<file path="src/rtl/clk1_input_fifo.sv">
// Input capture FIFO for the clk_1 domain: buffers {mode, CRC, message} beats
// in a first-word-fall-through queue and tracks occupancy and dropped beats.
module clk1_input_fifo #(
    parameter int pDATA_WIDTH  = 60,
    parameter int pMODE_WIDTH  = 1,
    parameter int pDEPTH       = 4,
    parameter int pAFULL_LEVEL = 3
) (
    input  logic                     clk_1,
    input  logic                     rst,
    input  logic                     in_valid,
    input  logic [pMODE_WIDTH-1:0]   mode,
    input  logic                     CRC,
    input  logic [pDATA_WIDTH-1:0]   message,
    output logic                     in_ready,
    output logic                     out_valid,
    input  logic                     out_ready,
    output logic [pMODE_WIDTH-1:0]   out_mode,
    output logic                     out_CRC,
    output logic [pDATA_WIDTH-1:0]   out_message,
    output logic [$clog2(pDEPTH):0]  level,
    output logic                     almost_full,
    output logic                     overflow,
    output logic [7:0]               drop_cnt,
    input  logic                     clr_ovf
);

    localparam int AW = $clog2(pDEPTH);
    localparam int LW = AW + 1;
    localparam int EW = pMODE_WIDTH + 1 + pDATA_WIDTH;
    localparam logic [LW-1:0] FULL_LEVEL  = LW'(pDEPTH);
    localparam logic [LW-1:0] AFULL_LEVEL = LW'(pAFULL_LEVEL);

    logic [EW-1:0]  mem_r [pDEPTH];
    logic [AW-1:0]  wr_ptr_r;
    logic [AW-1:0]  rd_ptr_r;
    logic [LW-1:0]  level_r;
    logic           almost_full_r;
    logic           overflow_r;
    logic [7:0]     drop_cnt_r;

    logic           push_s;
    logic           pop_s;
    logic           drop_s;
    logic [LW-1:0]  level_nxt_s;
    logic           overflow_nxt_s;
    logic [7:0]     drop_base_s;
    logic [7:0]     drop_cnt_nxt_s;
    logic [EW-1:0]  head_s;

    // Readiness comes only from the registered level, so a pop never opens
    // space for a same-cycle push when the queue is full.
    assign in_ready  = (level_r != FULL_LEVEL);
    assign out_valid = (level_r != {LW{1'b0}});
    assign push_s    = in_valid && in_ready;
    assign pop_s     = out_valid && out_ready;
    assign drop_s    = in_valid && !in_ready;

    // Next occupancy, overflow flag and saturating drop count.
    always_comb begin
        level_nxt_s    = level_r;
        overflow_nxt_s = overflow_r;
        drop_base_s    = drop_cnt_r;
        drop_cnt_nxt_s = drop_cnt_r;

        case ({push_s, pop_s})
            2'b10:   level_nxt_s = level_r + LW'(1);
            2'b01:   level_nxt_s = level_r - LW'(1);
            default: level_nxt_s = level_r;
        endcase

        if (clr_ovf) begin
            drop_base_s = 8'd0;
        end else begin
            drop_base_s = drop_cnt_r;
        end

        if (drop_s) begin
            overflow_nxt_s = 1'b1;
            drop_cnt_nxt_s = (drop_base_s == 8'hFF) ? drop_base_s : drop_base_s + 8'd1;
        end else if (clr_ovf) begin
            overflow_nxt_s = 1'b0;
            drop_cnt_nxt_s = 8'd0;
        end else begin
            overflow_nxt_s = overflow_r;
            drop_cnt_nxt_s = drop_cnt_r;
        end
    end

    // Storage, pointers and status registers.
    always_ff @(posedge clk_1 or posedge rst) begin
        if (rst) begin
            for (int i = 0; i < pDEPTH; i++) begin
                mem_r[i] <= {EW{1'b0}};
            end
            wr_ptr_r      <= {AW{1'b0}};
            rd_ptr_r      <= {AW{1'b0}};
            level_r       <= {LW{1'b0}};
            almost_full_r <= 1'b0;
            overflow_r    <= 1'b0;
            drop_cnt_r    <= 8'd0;
        end else begin
            if (push_s) begin
                mem_r[wr_ptr_r] <= {mode, CRC, message};
                wr_ptr_r        <= wr_ptr_r + AW'(1);
            end
            if (pop_s) begin
                rd_ptr_r <= rd_ptr_r + AW'(1);
            end
            level_r       <= level_nxt_s;
            almost_full_r <= (level_nxt_s >= AFULL_LEVEL);
            overflow_r    <= overflow_nxt_s;
            drop_cnt_r    <= drop_cnt_nxt_s;
        end
    end

    // Head entry falls through; when empty it shows the stale slot at rd_ptr.
    assign head_s = mem_r[rd_ptr_r];
    assign {out_mode, out_CRC, out_message} = head_s;

    assign level       = level_r;
    assign almost_full = almost_full_r;
    assign overflow    = overflow_r;
    assign drop_cnt    = drop_cnt_r;

endmodule

</file>
<file path="config.mk">
export PLATFORM = asap7
export DESIGN_NAME = clk1_input_fifo
export DESIGN_NICKNAME = d
export VERILOG_FILES = /design/src/rtl/clk1_input_fifo.sv
export SDC_FILE = /design/constraint.sdc
export NUM_CORES = 1
export LEC_CHECK = 0
export BUFFER_PORTS_ARGS = -buffer_cell BUFx2_ASAP7_75t_R
export CAP_MARGIN = 5
export CORE_UTILIZATION = 40
export CORNER = WC
export CTS_CLUSTER_DIAMETER = 20
export DETAILED_ROUTE_END_ITERATION = 7
export HOLD_SLACK_MARGIN = 2.0
export PLACE_DENSITY_LB_ADDON = 0.25
export SLEW_MARGIN = 30
export SYNTH_ARGS = -nofsm -noshare
export SYNTH_HDL_FRONTEND = slang
export SYNTH_SLANG_ARGS = --single-unit
</file>
<file path="constraint.sdc">
# times in ps, capacitances in fF
create_clock -name clk_1 -period 1495 [get_ports clk_1]
set_input_delay 224.25 -clock clk_1 [delete_from_list [all_inputs] [get_ports clk_1]]
set_output_delay 224.25 -clock clk_1 [all_outputs]
set_load 10 [all_outputs]
</file>
Yosys cells after proc, flatten, opt, wreduce, memory -nomap -nowiden
Index checks and enable logic that the tools add are counted.
{ "op_classes": {"add_sub_neg": 5, "n_lt_le_gt_ge": 4, "eq_ne": 4, "mux": 12, "bitwise": 2, "n_reduce_logical": 7} }
{ "ops": {"columns": ["cell", "n"], "rows": [
  ["bitwise mux 248 bit", 1],
  ["2-to-1 mux 62 bit", 3],
  ["binary-select mux 62 bit (select 2 bit)", 1],
  ["demux 62 bit (select 2 bit)", 1],
  ["2-to-1 mux 8 bit", 3],
  ["adder 8 x 1 -> 8 bit (second input constant)", 1],
  ["equality test 8 bit (second input constant)", 1],
  ["greater-or-equal comparator 3 bit (second input constant)", 2],
  ["inverter 2 -> 3 bit", 2],
  ["case mux 3 bit (2 select lines)", 1],
  ["adder 2 x 1 -> 2 bit (second input constant)", 2],
  ["logical AND 1 bit", 4],
  ["adder 3 x 1 -> 3 bit (second input constant)", 1],
  ["greater-or-equal comparator 3 x 2 -> 1 bit (second input constant)", 1],
  ["< comparator 3 x 1 -> 1 bit (second input constant)", 1],
  ["inequality test 3 bit (second input constant)", 1],
  ["nonzero test 3 bit", 1],
  ["subtractor 3 x 1 -> 3 bit (second input constant)", 1],
  ["equality test 2 x 1 -> 1 bit (second input constant)", 1],
  ["equality test 2 bit (second input constant)", 1],
  ["2-to-1 mux 1 bit", 2],
  ["nonzero test 2 bit", 1],
  ["logical NOT 1 bit", 1]
]} }
{ "totals": {"regBits": 265} }

Logic depth before layout (Yosys ltp)
Gate-level depths: netlist of run 1.
{ "logic_depth": {"word_depth": 6, "depth_mapped": 7, "ltp_nobuf": 4} }

Least setup slack after synthesis of run 1
No wires, ideal clock.
{ "synth_timing": {"path_kind": "reg-to-output", "start": "register rd_ptr_r[0]", "end": "output out_message[28]", "t_arrival_ps": 372.6, "required_ps": 1270.8, "slack_ps": 898.2, "stages_incl_launch_ff": 7, "cell_sequence": "DFFASRHQNx1 BUFx2 BUFx2 BUFx2 NAND2x1 OA21x2 AO21x1"} }
{ "synth_via": {"elab_chain_len": 4} }
{ "synth_lines": {"columns": ["element", "line", "rtl"], "rows": [
  ["start: declaration", "36", "logic [AW-1:0] rd_ptr_r;"],
  ["start signal: assignment", "97", "rd_ptr_r <= {AW{1'b0}};"],
  ["start signal: assignment", "108", "rd_ptr_r <= rd_ptr_r + AW'(1);"],
  ["inverter 2 -> 3 bit (implied by the code)", "118", "assign head_s = mem_r[rd_ptr_r];"],
  ["binary-select mux 62 bit (select 2 bit)", "118", null],
  ["2-to-1 mux 62 bit (implied by the code) (2 in a row)", "118", null],
  ["end: declaration", "20", "output logic [pDATA_WIDTH-1:0] out_message,"]
]} }
No other way between the ends. The select of a mux whose other input is x is not followed.

Worst setup path in the final report of run 1
Same ends and word-level chain as after synthesis.

==> results, run 1 <==
- The routed wire length per instance is 2.23 um.
- The number of diodes is 0.
- The floorplan has 83 rows.
- Summed over all layers, the global routing overflow is 0.
- The via total after detailed routing is 14000.
- The clock tree from TritonCTS is built.
- Setup repair after global routing left no endpoint under its margin.
- The antenna violation net count after detailed routing is 0.
- The first global-routing pass estimated 6900 um of wire.
- Global routing consumed, over all layers together, 8.74% of the routing resources.
- The area growth from synthesis to layout is 15.5%.
- For the final database, setup skew stands at 9.94 ps.
- For this run, the number of Yosys warnings is 1.
- The final setup violation count is 0.
- The clock net in this run drives a total of 265 sinks.
- At the pin with the least slew margin, the transition time is 213 ps.
- The most frequent cell on the critical path is BUFx5_ASAP7_75t_R.
- The fmax is 992 MHz.
- The final max-slew violation count came to 0.
- Counting every instance in the synthesized netlist gives 1461.
- STA puts the critical path data arrival time at 783 ps.
- For the final routed database, the setup TNS stands at 0 ps.
- The buffer cell driving the clock tree root is BUFx8_ASAP7_75t_R.
- The maximum clock path buffer count is 3.
- The netlist area before placement is 203 um^2.
- Dividing the synthesized area by the synthesized cell count gives 0.139 um^2.
- The number of different library cells used by synthesis comes to 29.
- STA puts the critical path data required time at 1271 ps.
- The part of the power in combinational logic is 58.3%.
- The static leakage power is 2110 nW.
- In the final layout, the share of cells above drive strength 1 is 33.8%.
- The die is 24.5 um wide.
- The number of nets in the layout is 1884.
- The destination of the critical timing path is out_message[28].
- The launching point of the worst reg2reg path is level[2].
- In the routed design, unresolved DRC markers number 0.
- The count of TritonRoute iterations in the first routing pass is 4.
- In this run switching power makes up 42.6% of total power.
- Counting I/O delays and the setup requirement, the final critical path takes 1008 ps.
- In this run, the number of DRC markers left after iteration 0 of detailed routing was 280.
- The number of global-route vias before repair is 12700.
- The largest stage delay on the critical path is 174 ps.
- Detailed placement ended at an HPWL of 2780 um.
- Gates resized during post-CTS repair numbered 0.
- The slowest stage of the critical path belongs to the cell DFFASRHQNx1_ASAP7_75t_R.
- Using the TritonRoute via totals, the vias-per-cell ratio works out to 7.05.
- The flow ran to the end, and the final reports show no timing, DRC or antenna violations.
- Summing the sequential cell areas from Yosys gives 49.4% of the chip area.
- The initial cell density of the core is 40.4%.
- Power spread over the standard cell area amounts to 4780 nW/um^2.
- The kind of end point of the critical path is a primary output.
- The area share of the largest cell type after synthesis is 49.4%.
- The total of buffers placed on input and output ports is 143.
- Measured in cells, the most critical reg-to-reg path has a length of 6.
- In the finished design, the share of the clock period the worst path needs comes to 67.4%.
- The worst setup path is of the register to primary output kind.
- The final routed wirelength across all metal layers is 4450 um.
- Summed over all instances, the cell type with the most area after synthesis is DFFASRHQNx1_ASAP7_75t_R.
- The final hold violation count is 0.
- The clock slew at the register clock pins of the worst setup and hold paths is 22 ps.
- In this run the tightest slew margin relative to its limit is 33.4%.
- Across all register-to-register paths, the minimum setup slack is 866 ps.
- The internal power consumption is 642 uW.
- Traced cell by cell, the critical path runs through BUFx5 -> BUFx5 -> NAND2x1 -> OA211x2 -> AO21x1 -> BUFx2.
- The synthesized design contains 265 register bits.
- At the later pin of the worst-skew pair, clock insertion delay measures 121 ps.
- The highest net fanout along the worst path is 65.
- At the end of the flow the core is filled with cells to 46.6%.
- Buffers inserted during clock tree synthesis total 17.
- On the final layout, the worst hold slack is 90.2 ps.
- The endpoint identified for the worst register-to-register timing path is mem_r[68].
- In the post-synthesis netlist, the biggest area contributors are DFFASRHQNx1_ASAP7_75t_R (49%), OA21x2_ASAP7_75t_R (16%), NAND2x1_ASAP7_75t_R (11%).
- The element type at the critical path start is a register.
- The reported max-cap violation count is 0.
- Hold repair after CTS inserted 0 buffers.
- The min-delay analysis places its worst path in the category register to register.
- During I/O placement, the number of pins put on the boundary was 144.
- The worst setup path startpoint is rd_ptr_r[0].
- IR analysis of the VDD net gives a maximum drop of 0.00161 V.
- The number of H-tree levels is 1.
- The die covers 602 um^2.
- The analysis attributes to net switching a power of 478 uW.
- The core box area is 503 um^2.
- The share of total power dissipated in the clock network is 11.2%.
- The part of the power in registers is 30.4%.
- The buffer count from post-CTS setup fixing is 0.
- The final weighted congestion in routability-driven placement is 0.534.
- Entering global routing, the biggest net connects 81 pins.
- The vertical die dimension is 24.5 um.
==> worst min path at each step <==
stage           startpoint          end  slack [ps]  depth (start not counted)
2_1_floorplan  drop_cnt[7]  drop_cnt[7]          86                          1
3_3_place_gp   drop_cnt[7]  drop_cnt[7]          89                          1
3_5_place_dp   drop_cnt[7]  drop_cnt[7]          91                          1
4_1_cts        drop_cnt[7]  drop_cnt[7]          91                          1
5_1_grt        drop_cnt[7]  drop_cnt[7]          96                          1
6_report       drop_cnt[7]  drop_cnt[7]          90                          1
==> layout make-up <==
type,count,area [um^2]
inverter,207,9.23
multi-input combinational,873,84.5
timing repair buffer,188,17.5
tap,166,4.84
tie,265,11.6
clock inverter,4,0.350
sequential,265,100
clock buffer,24,6.15
fill,2578,269
==> power by group through the flow <==
stage	clock network [mW]	logic, mW	registers, mW
floorplan	0	0.563	0.336
global placement	0	0.635	0.344
detailed placement	0	0.643	0.345
CTS	0.129	0.646	0.342
global route	0.133	0.683	0.346
finish	0.126	0.655	0.341
==> layout by cell type, fill, tap and decap left out, types with 2 or more instances in the layout <==
cell type,Yosys,final
BUFx10_ASAP7_75t_R,0,6
AND3x1_ASAP7_75t_R,3,3
INVx3_ASAP7_75t_R,1,5
INVx5_ASAP7_75t_R,0,2
TIEHIx1_ASAP7_75t_R,1,265
BUFx2_ASAP7_75t_R,91,153
INVx1_ASAP7_75t_R,205,202
OR4x1_ASAP7_75t_R,7,7
BUFx6f_ASAP7_75t_R,5,15
BUFx3_ASAP7_75t_R,19,4
BUFx12f_ASAP7_75t_R,0,2
OR2x2_ASAP7_75t_R,3,3
XOR2x2_ASAP7_75t_R,2,2
OA21x2_ASAP7_75t_R,313,313
NOR2x1_ASAP7_75t_R,5,5
BUFx5_ASAP7_75t_R,0,7
OR5x1_ASAP7_75t_R,2,2
NAND2x2_ASAP7_75t_R,3,3
BUFx16f_ASAP7_75t_R,0,21
OAI21x1_ASAP7_75t_R,4,4
AO32x1_ASAP7_75t_R,2,2
OR3x1_ASAP7_75t_R,5,5
AOI21x1_ASAP7_75t_R,3,3
OA211x2_ASAP7_75t_R,65,65
XNOR2x2_ASAP7_75t_R,7,7
AO211x2_ASAP7_75t_R,2,2
DFFASRHQNx1_ASAP7_75t_R,265,265
NAND2x1_ASAP7_75t_R,253,253
AND2x2_ASAP7_75t_R,2,2
BUFx8_ASAP7_75t_R,0,4
AO21x1_ASAP7_75t_R,189,189
==> critical path, delay by kind of cell, from the launching register on <==
family / cells / cell delay, ps
flops: 1 / 174
compound gates: 2 / 95
buf+inv: 3 / 319
simple gates: 1 / 26
==> synth_stat cells <==
library cell             count
AND2x2_ASAP7_75t_R           2
AND3x1_ASAP7_75t_R           3
AND4x1_ASAP7_75t_R           1
AO211x2_ASAP7_75t_R          2
AO21x1_ASAP7_75t_R         189
AO32x1_ASAP7_75t_R           2
AOI21x1_ASAP7_75t_R          3
BUFx2_ASAP7_75t_R           91
BUFx3_ASAP7_75t_R           19
BUFx6f_ASAP7_75t_R           5
DFFASRHQNx1_ASAP7_75t_R    265
INVx1_ASAP7_75t_R          205
INVx2_ASAP7_75t_R            1
INVx3_ASAP7_75t_R            1
NAND2x1_ASAP7_75t_R        253
NAND2x2_ASAP7_75t_R          3
NOR2x1_ASAP7_75t_R           5
OA211x2_ASAP7_75t_R         65
OA21x2_ASAP7_75t_R         313
OAI21x1_ASAP7_75t_R          4
OAI22x1_ASAP7_75t_R          1
OR2x2_ASAP7_75t_R            3
OR3x1_ASAP7_75t_R            5
OR4x1_ASAP7_75t_R            7
OR5x1_ASAP7_75t_R            2
TIEHIx1_ASAP7_75t_R          1
XNOR2x1_ASAP7_75t_R          1
XNOR2x2_ASAP7_75t_R          7
XOR2x2_ASAP7_75t_R           2
==> flip-flops by register name, indices dropped and copies added (netlist names) <==
| signal | cells |
|---|---|
| almost_full | 1 |
| level | 3 |
| rd_ptr_r | 2 |
| mem_r | 248 |
| overflow | 1 |
| drop_cnt | 8 |
| wr_ptr_r | 2 |
==> logic make-up after synthesis <==
logic type / after synthesis / share of synthesized area, %
AOI/OAI and AO/OA: 579 / 28.4
buffers and inverters: 322 / 8.92
and+or+nand+nor: 284 / 12.4
DFF: 265 / 49.4
xor gates and xnor gates: 10 / 0.797
other: 1 / 0.0215
==> per-stage QoR <==
stage	power [mW]	area [um^2]	setup WS (ps)	instances
after floorplan	0.899	215	640	1725
after global placement	0.979	223	648	1940
after detailed placement	0.988	225	632	1950
after CTS	1.12	231	497	1978
after global routing	1.16	235	465	1992
final	1.12	235	487	1992
==> layer usage <==
metal  share of wire (%)  wire [um]  GRT usage [%]  vias to the layer above
M4                   8.6        383           1.86                      107
M5                   2.7        120           1.89                        0
M1                     -          -              -                     5193
M7                     0          0              0                        -
M6                     0          0              0                        0
M2                    41       1820           21.6                     8026
M3                    48       2130           17.4                      713
No activity file was read; power rests on OpenSTA's default activity.
==> inputs of run 2 (changes only) <==
--- a/config.mk
+++ b/config.mk
@@ -5,6 +5,7 @@
 export SDC_FILE = /design/constraint.sdc
 export NUM_CORES = 1
 export LEC_CHECK = 0
+export ABC_AREA = 1
 export BUFFER_PORTS_ARGS = -buffer_cell BUFx2_ASAP7_75t_R
 export CAP_MARGIN = 5
 export CORE_UTILIZATION = 40
==> constraint.sdc (replaced) <==
# times in ps, capacitances in fF
create_clock -name clk_1 -period 830 [get_ports clk_1]
set_input_delay 124.5 -clock clk_1 [delete_from_list [all_inputs] [get_ports clk_1]]
set_output_delay 124.5 -clock clk_1 [all_outputs]
set_load 10 [all_outputs]
==> run 2 against run 1 <==
  * Global-route usage is 0.59 points lower
  * Flip-flop and latch count stayed put
  * Sequential share of layout area rose by 2.4 points
  * Largest cell class unchanged
==> results, run 2 <==
- The flow ran to the end, and the final reports show no timing, DRC or antenna violations.
- The required time at the worst-slack endpoint came to 706 ps (-565 ps).
- The initial detailed-routing violation count came to 284 (+1.4%).
- The count of TritonRoute iterations in the first routing pass is 4 (unchanged).
- The insertion delay to the later sink of the worst-skew pair is 126 ps (+5 ps).
- The number of diodes came to 0 (unchanged).
- The final setup violation count is 0 (unchanged).
- STA classifies the critical path startpoint as a register.
- The wire length of the first global-routing pass was 6310 um (-8.5%).
- The number of buffers inserted for hold repair after clock tree synthesis was 0 (unchanged).
- The clock slew at the register clock pins of the worst setup and hold paths is 24 ps (about the same).
- The yosys synthesis warning count is 1 (unchanged).
- The final max-slew violation count came to 0 (unchanged).
- The area enclosed by the die boundary is 585 um^2 (-2.8%).
- The clock tree from TritonCTS is built.
- Compared with the post-synthesis result, the final layout area differs by 12.8%.
- The number of nets in the layout is 1699 (-9.8%).
- The overflow left after global routing is 0 (unchanged).
- The kind of end point of the critical path is a primary output.
- The mean cell area of the mapped netlist is 0.156 um^2 (+12%).
- The antenna violation net count after detailed routing was 0 (unchanged).
- Counting stages on the worst path, the most repeated cell is AO21x1_ASAP7_75t_R.
- The pin count of the biggest net entering global routing is 86 (+6.2%).
- The core box area is 484 um^2 (-3.8%).
- Subtracting the final worst setup slack from the clock period gives 785 ps.
- The number of distinct library cells after synthesis is 22 (-24%).
- The sequential element share of the synthesized area is 51.0% (+1.6 points).
- The sum of internal, switching and leakage power was 1.94 mW (+73%).
- The row count is 81 (-2.4%).
- The netlist area before placement is 197 um^2 (-3.1%).
- The number of global-route vias before repair is 11800 (-7.3%).
- The final routed wirelength across all metal layers came to 4010 um (-9.9%).
- The internal power consumption was 1.09 mW (+69%).
- The cell type group with the largest total delay on the critical path is buffers and inverters.
- The worst setup path startpoint is rd_ptr_r[1].
- Setup repair after global routing left no endpoint under its margin.
- The critical path is of the register to primary output type.
- The via total after detailed routing is 12800 (-9.1%).
- The count of buffer and inverter cells on the critical path is 3 (unchanged).
- DFFASRHQNx1_ASAP7_75t_R takes more of the synthesized area than any other cell.
- The register bit total from synthesis came to 265 (unchanged).
- The largest stage delay on the critical path is 130 ps (-44 ps).
- The part of the power in combinational logic came to 56.7% (-1.6 points).
- Of the available clock period, the critical path in the final layout requires 94.5%.
- The number of buffers created by CTS is 17 (unchanged).
- The part of the power in registers came to 31.6% (+1.2 points).
- Based on the critical path, the design can be clocked at up to 1270 MHz.
- The initial cell density of the core is 40.7% (+0.31 points).
- The final weighted congestion in routability-driven placement was 0.533 (-0.21%).
- The number of standard cells after synthesis is 1266 (-13%).
- The proportion of synthesized flip-flops having asynchronous set or reset is 100% (unchanged).
- By instance count, the leading cell after synthesis is AO21x1_ASAP7_75t_R.
- The global-route usage over all layers came to 8.14% (-0.59 points).
- The total half-perimeter wirelength after legalization and detailed placement is 2500 um (-10%).
- The maximum clock path buffer count came to 3 (unchanged).
- Counting instances in the post-synthesis netlist gives the leading cell types as AO21x1_ASAP7_75t_R (281), DFFASRHQNx1_ASAP7_75t_R (265), NOR2x1_ASAP7_75t_R (263).
- The area of all placed cells without fillers is 222 um^2 (-5.4%).
- The launching point of the worst reg2reg path is level[0].
- The clock skew after layout is 14.2 ps (+4.23 ps).
- The peak supply drop is 0.00312 V (+94%).
- The total of buffers placed on input and output ports is 143 (unchanged).
- The number of flip-flops under the largest register name is 248 (unchanged).
- The slew at the pin closest to its max-slew limit is 246 ps (+33.4 ps).
- The area share of the largest cell type after synthesis is 51.0% (+1.6 points).
- The utilization of the core after routing is 45.9% (-0.75 points).
- The net switching share of the total power is 43.9% (+1.3 points).
- The number of H-tree levels came to 1 (unchanged).
- The reported max-cap violation count is 0 (unchanged).
- By area the synthesized netlist is led by DFFASRHQNx1_ASAP7_75t_R (51%), AO21x1_ASAP7_75t_R (12%), NOR2x1_ASAP7_75t_R (12%).
- The number of fill cells was 2399 (-6.9%).
- The signal arrival time at the worst endpoint is 660 ps (-123 ps).
- The buffer count from post-CTS setup fixing is 0 (unchanged).
- The total number of clock tree sinks was 265 (unchanged).
- The number of ports placed on the die boundary came to 144 (unchanged).
- The static leakage power is 1970 nW (-7.1%).
- The share of final-layout standard cells stronger than drive strength 1 is 27.6% (-6.3 points).
- The detail-routed via count per cell is 7.07 (+0.33%).
- The summed negative setup slack over all endpoints is 0 ps (unchanged).
- The switching component of the power is 851 uW (+78%).
- The final hold violation count is 0 (unchanged).
- The detailed-route DRC error count is 0 (unchanged).
- The critical-path cell with the highest stage delay is BUFx3_ASAP7_75t_R.
- Leaving out fill and tap cells, the most frequent cell in the layout is AO21x1_ASAP7_75t_R.
- The total power per unit cell area was 8730 nW/um^2 (+83%).
- The largest register by flop count is mem_r.
- The path class of the lowest-slack min-delay path is input port to async pin.
- The predominant post-synthesis flop cell is DFFASRHQNx1_ASAP7_75t_R.
- The area of placed instances came to 213 um^2 (-5.3%).
- The routed wire length per instance is 2.22 um (-0.51%).
- In the layout the commonest cells are AO21x1_ASAP7_75t_R (281), DFFASRHQNx1_ASAP7_75t_R (265), TIEHIx1_ASAP7_75t_R (265).
- The width of the die is 24.2 um (-1.4%).
- The vertical die dimension is 24.2 um (-1.4%).
- The signal on the critical path passes through BUFx5 -> BUFx3 -> AO21x1 -> AO21x1 -> NAND2x1 -> BUFx2.
- The quantity of gates resized following cts is 0 (unchanged).
- The share of total power in the clock network is 11.7% (+0.5 points).
- CTS placed an instance of BUFx8_ASAP7_75t_R at the clock tree root.
- The worst max-slew margin expressed relative to the limit is 23.0% (-10 points).
- The highest net fanout along the worst path is 76 (+17%).
[run 2: final timing paths]
| check | to | slack (ps) | cells after the start |
|---|---|---|---|
| worst max-delay path | out_message[11] | 45 | 6 |
| worst min-delay path | mem_r[246] | 15 | 2 |
| worst max register to register | mem_r[16] | 259 | 10 |
| worst min register to register | overflow | 107 | 2 |
| max in group asynchronous | mem_r[82] | 605 | 4 |
| min in group clk_1 | mem_r[183] | 36 | 2 |
[run 2: worst reg2reg max path, delay by kind of cell (launching register included)]
kind | cells | stage delay, ps
buf+inv | 5 | 205
compound gates | 2 | 91
simple gates | 3 | 128
flops | 1 | 133
[run 2: power groups by stage]
stage          Combinational [mW]  Clock (mW)  Sequential, mW
2_1_floorplan               0.995           0           0.600
3_3_place_gp                 1.08           0           0.617
3_5_place_dp                 1.09           0           0.615
4_1_cts                      1.10       0.230           0.612
5_1_grt                      1.15       0.240           0.622
6_report                     1.10       0.227           0.613
[run 2: per-layer routing]
layer	wire length [um]	global-route usage, %	up-vias
M6	0	0	0
M4	351	1.94	97
M1	-	-	4671
M2	1650	20.5	7271
M5	120	1.77	0
M3	1890	15.9	724
M7	0	0	-
[run 2: per-stage QoR]
| stage | setup slack (ps) | hold slack [ps] | instances |
|---|---|---|---|
| finish | 45.5 | 15.2 | 1805 |
| global route | 17.4 | 6.91 | 1805 |
| CTS | 49.4 | 33.4 | 1795 |
| detailed placement | 187 | 107 | 1765 |
| global placement | 188 | 104 | 1762 |
| floorplan | 74.9 | 106 | 1530 |
[run 2: cell type report]
class | instances | area [um^2] | area share (%)
well taps | 162 | 4.72 | 2.13
multi-input cells | 873 | 80.9 | 36.4
inverters | 29 | 1.46 | 0.656
clock buffers | 24 | 5.89 | 2.65
clock inverters | 6 | 0.816 | 0.368
flip-flops and latches | 265 | 100 | 45.2
tie cells | 265 | 11.6 | 5.22
repair buffers | 181 | 16.3 | 7.35
[run 2: kinds of logic after synthesis]
logic type             Yosys count  synth area share (%)
other                            1                0.0222
AND/OR/NAND/NOR                353                  15.9
flip-flops                     265                  51.0
buffers and inverters          127                  7.89
XOR/XNOR                         7                 0.570
AO/OA/AOI/OAI                  513                  24.6
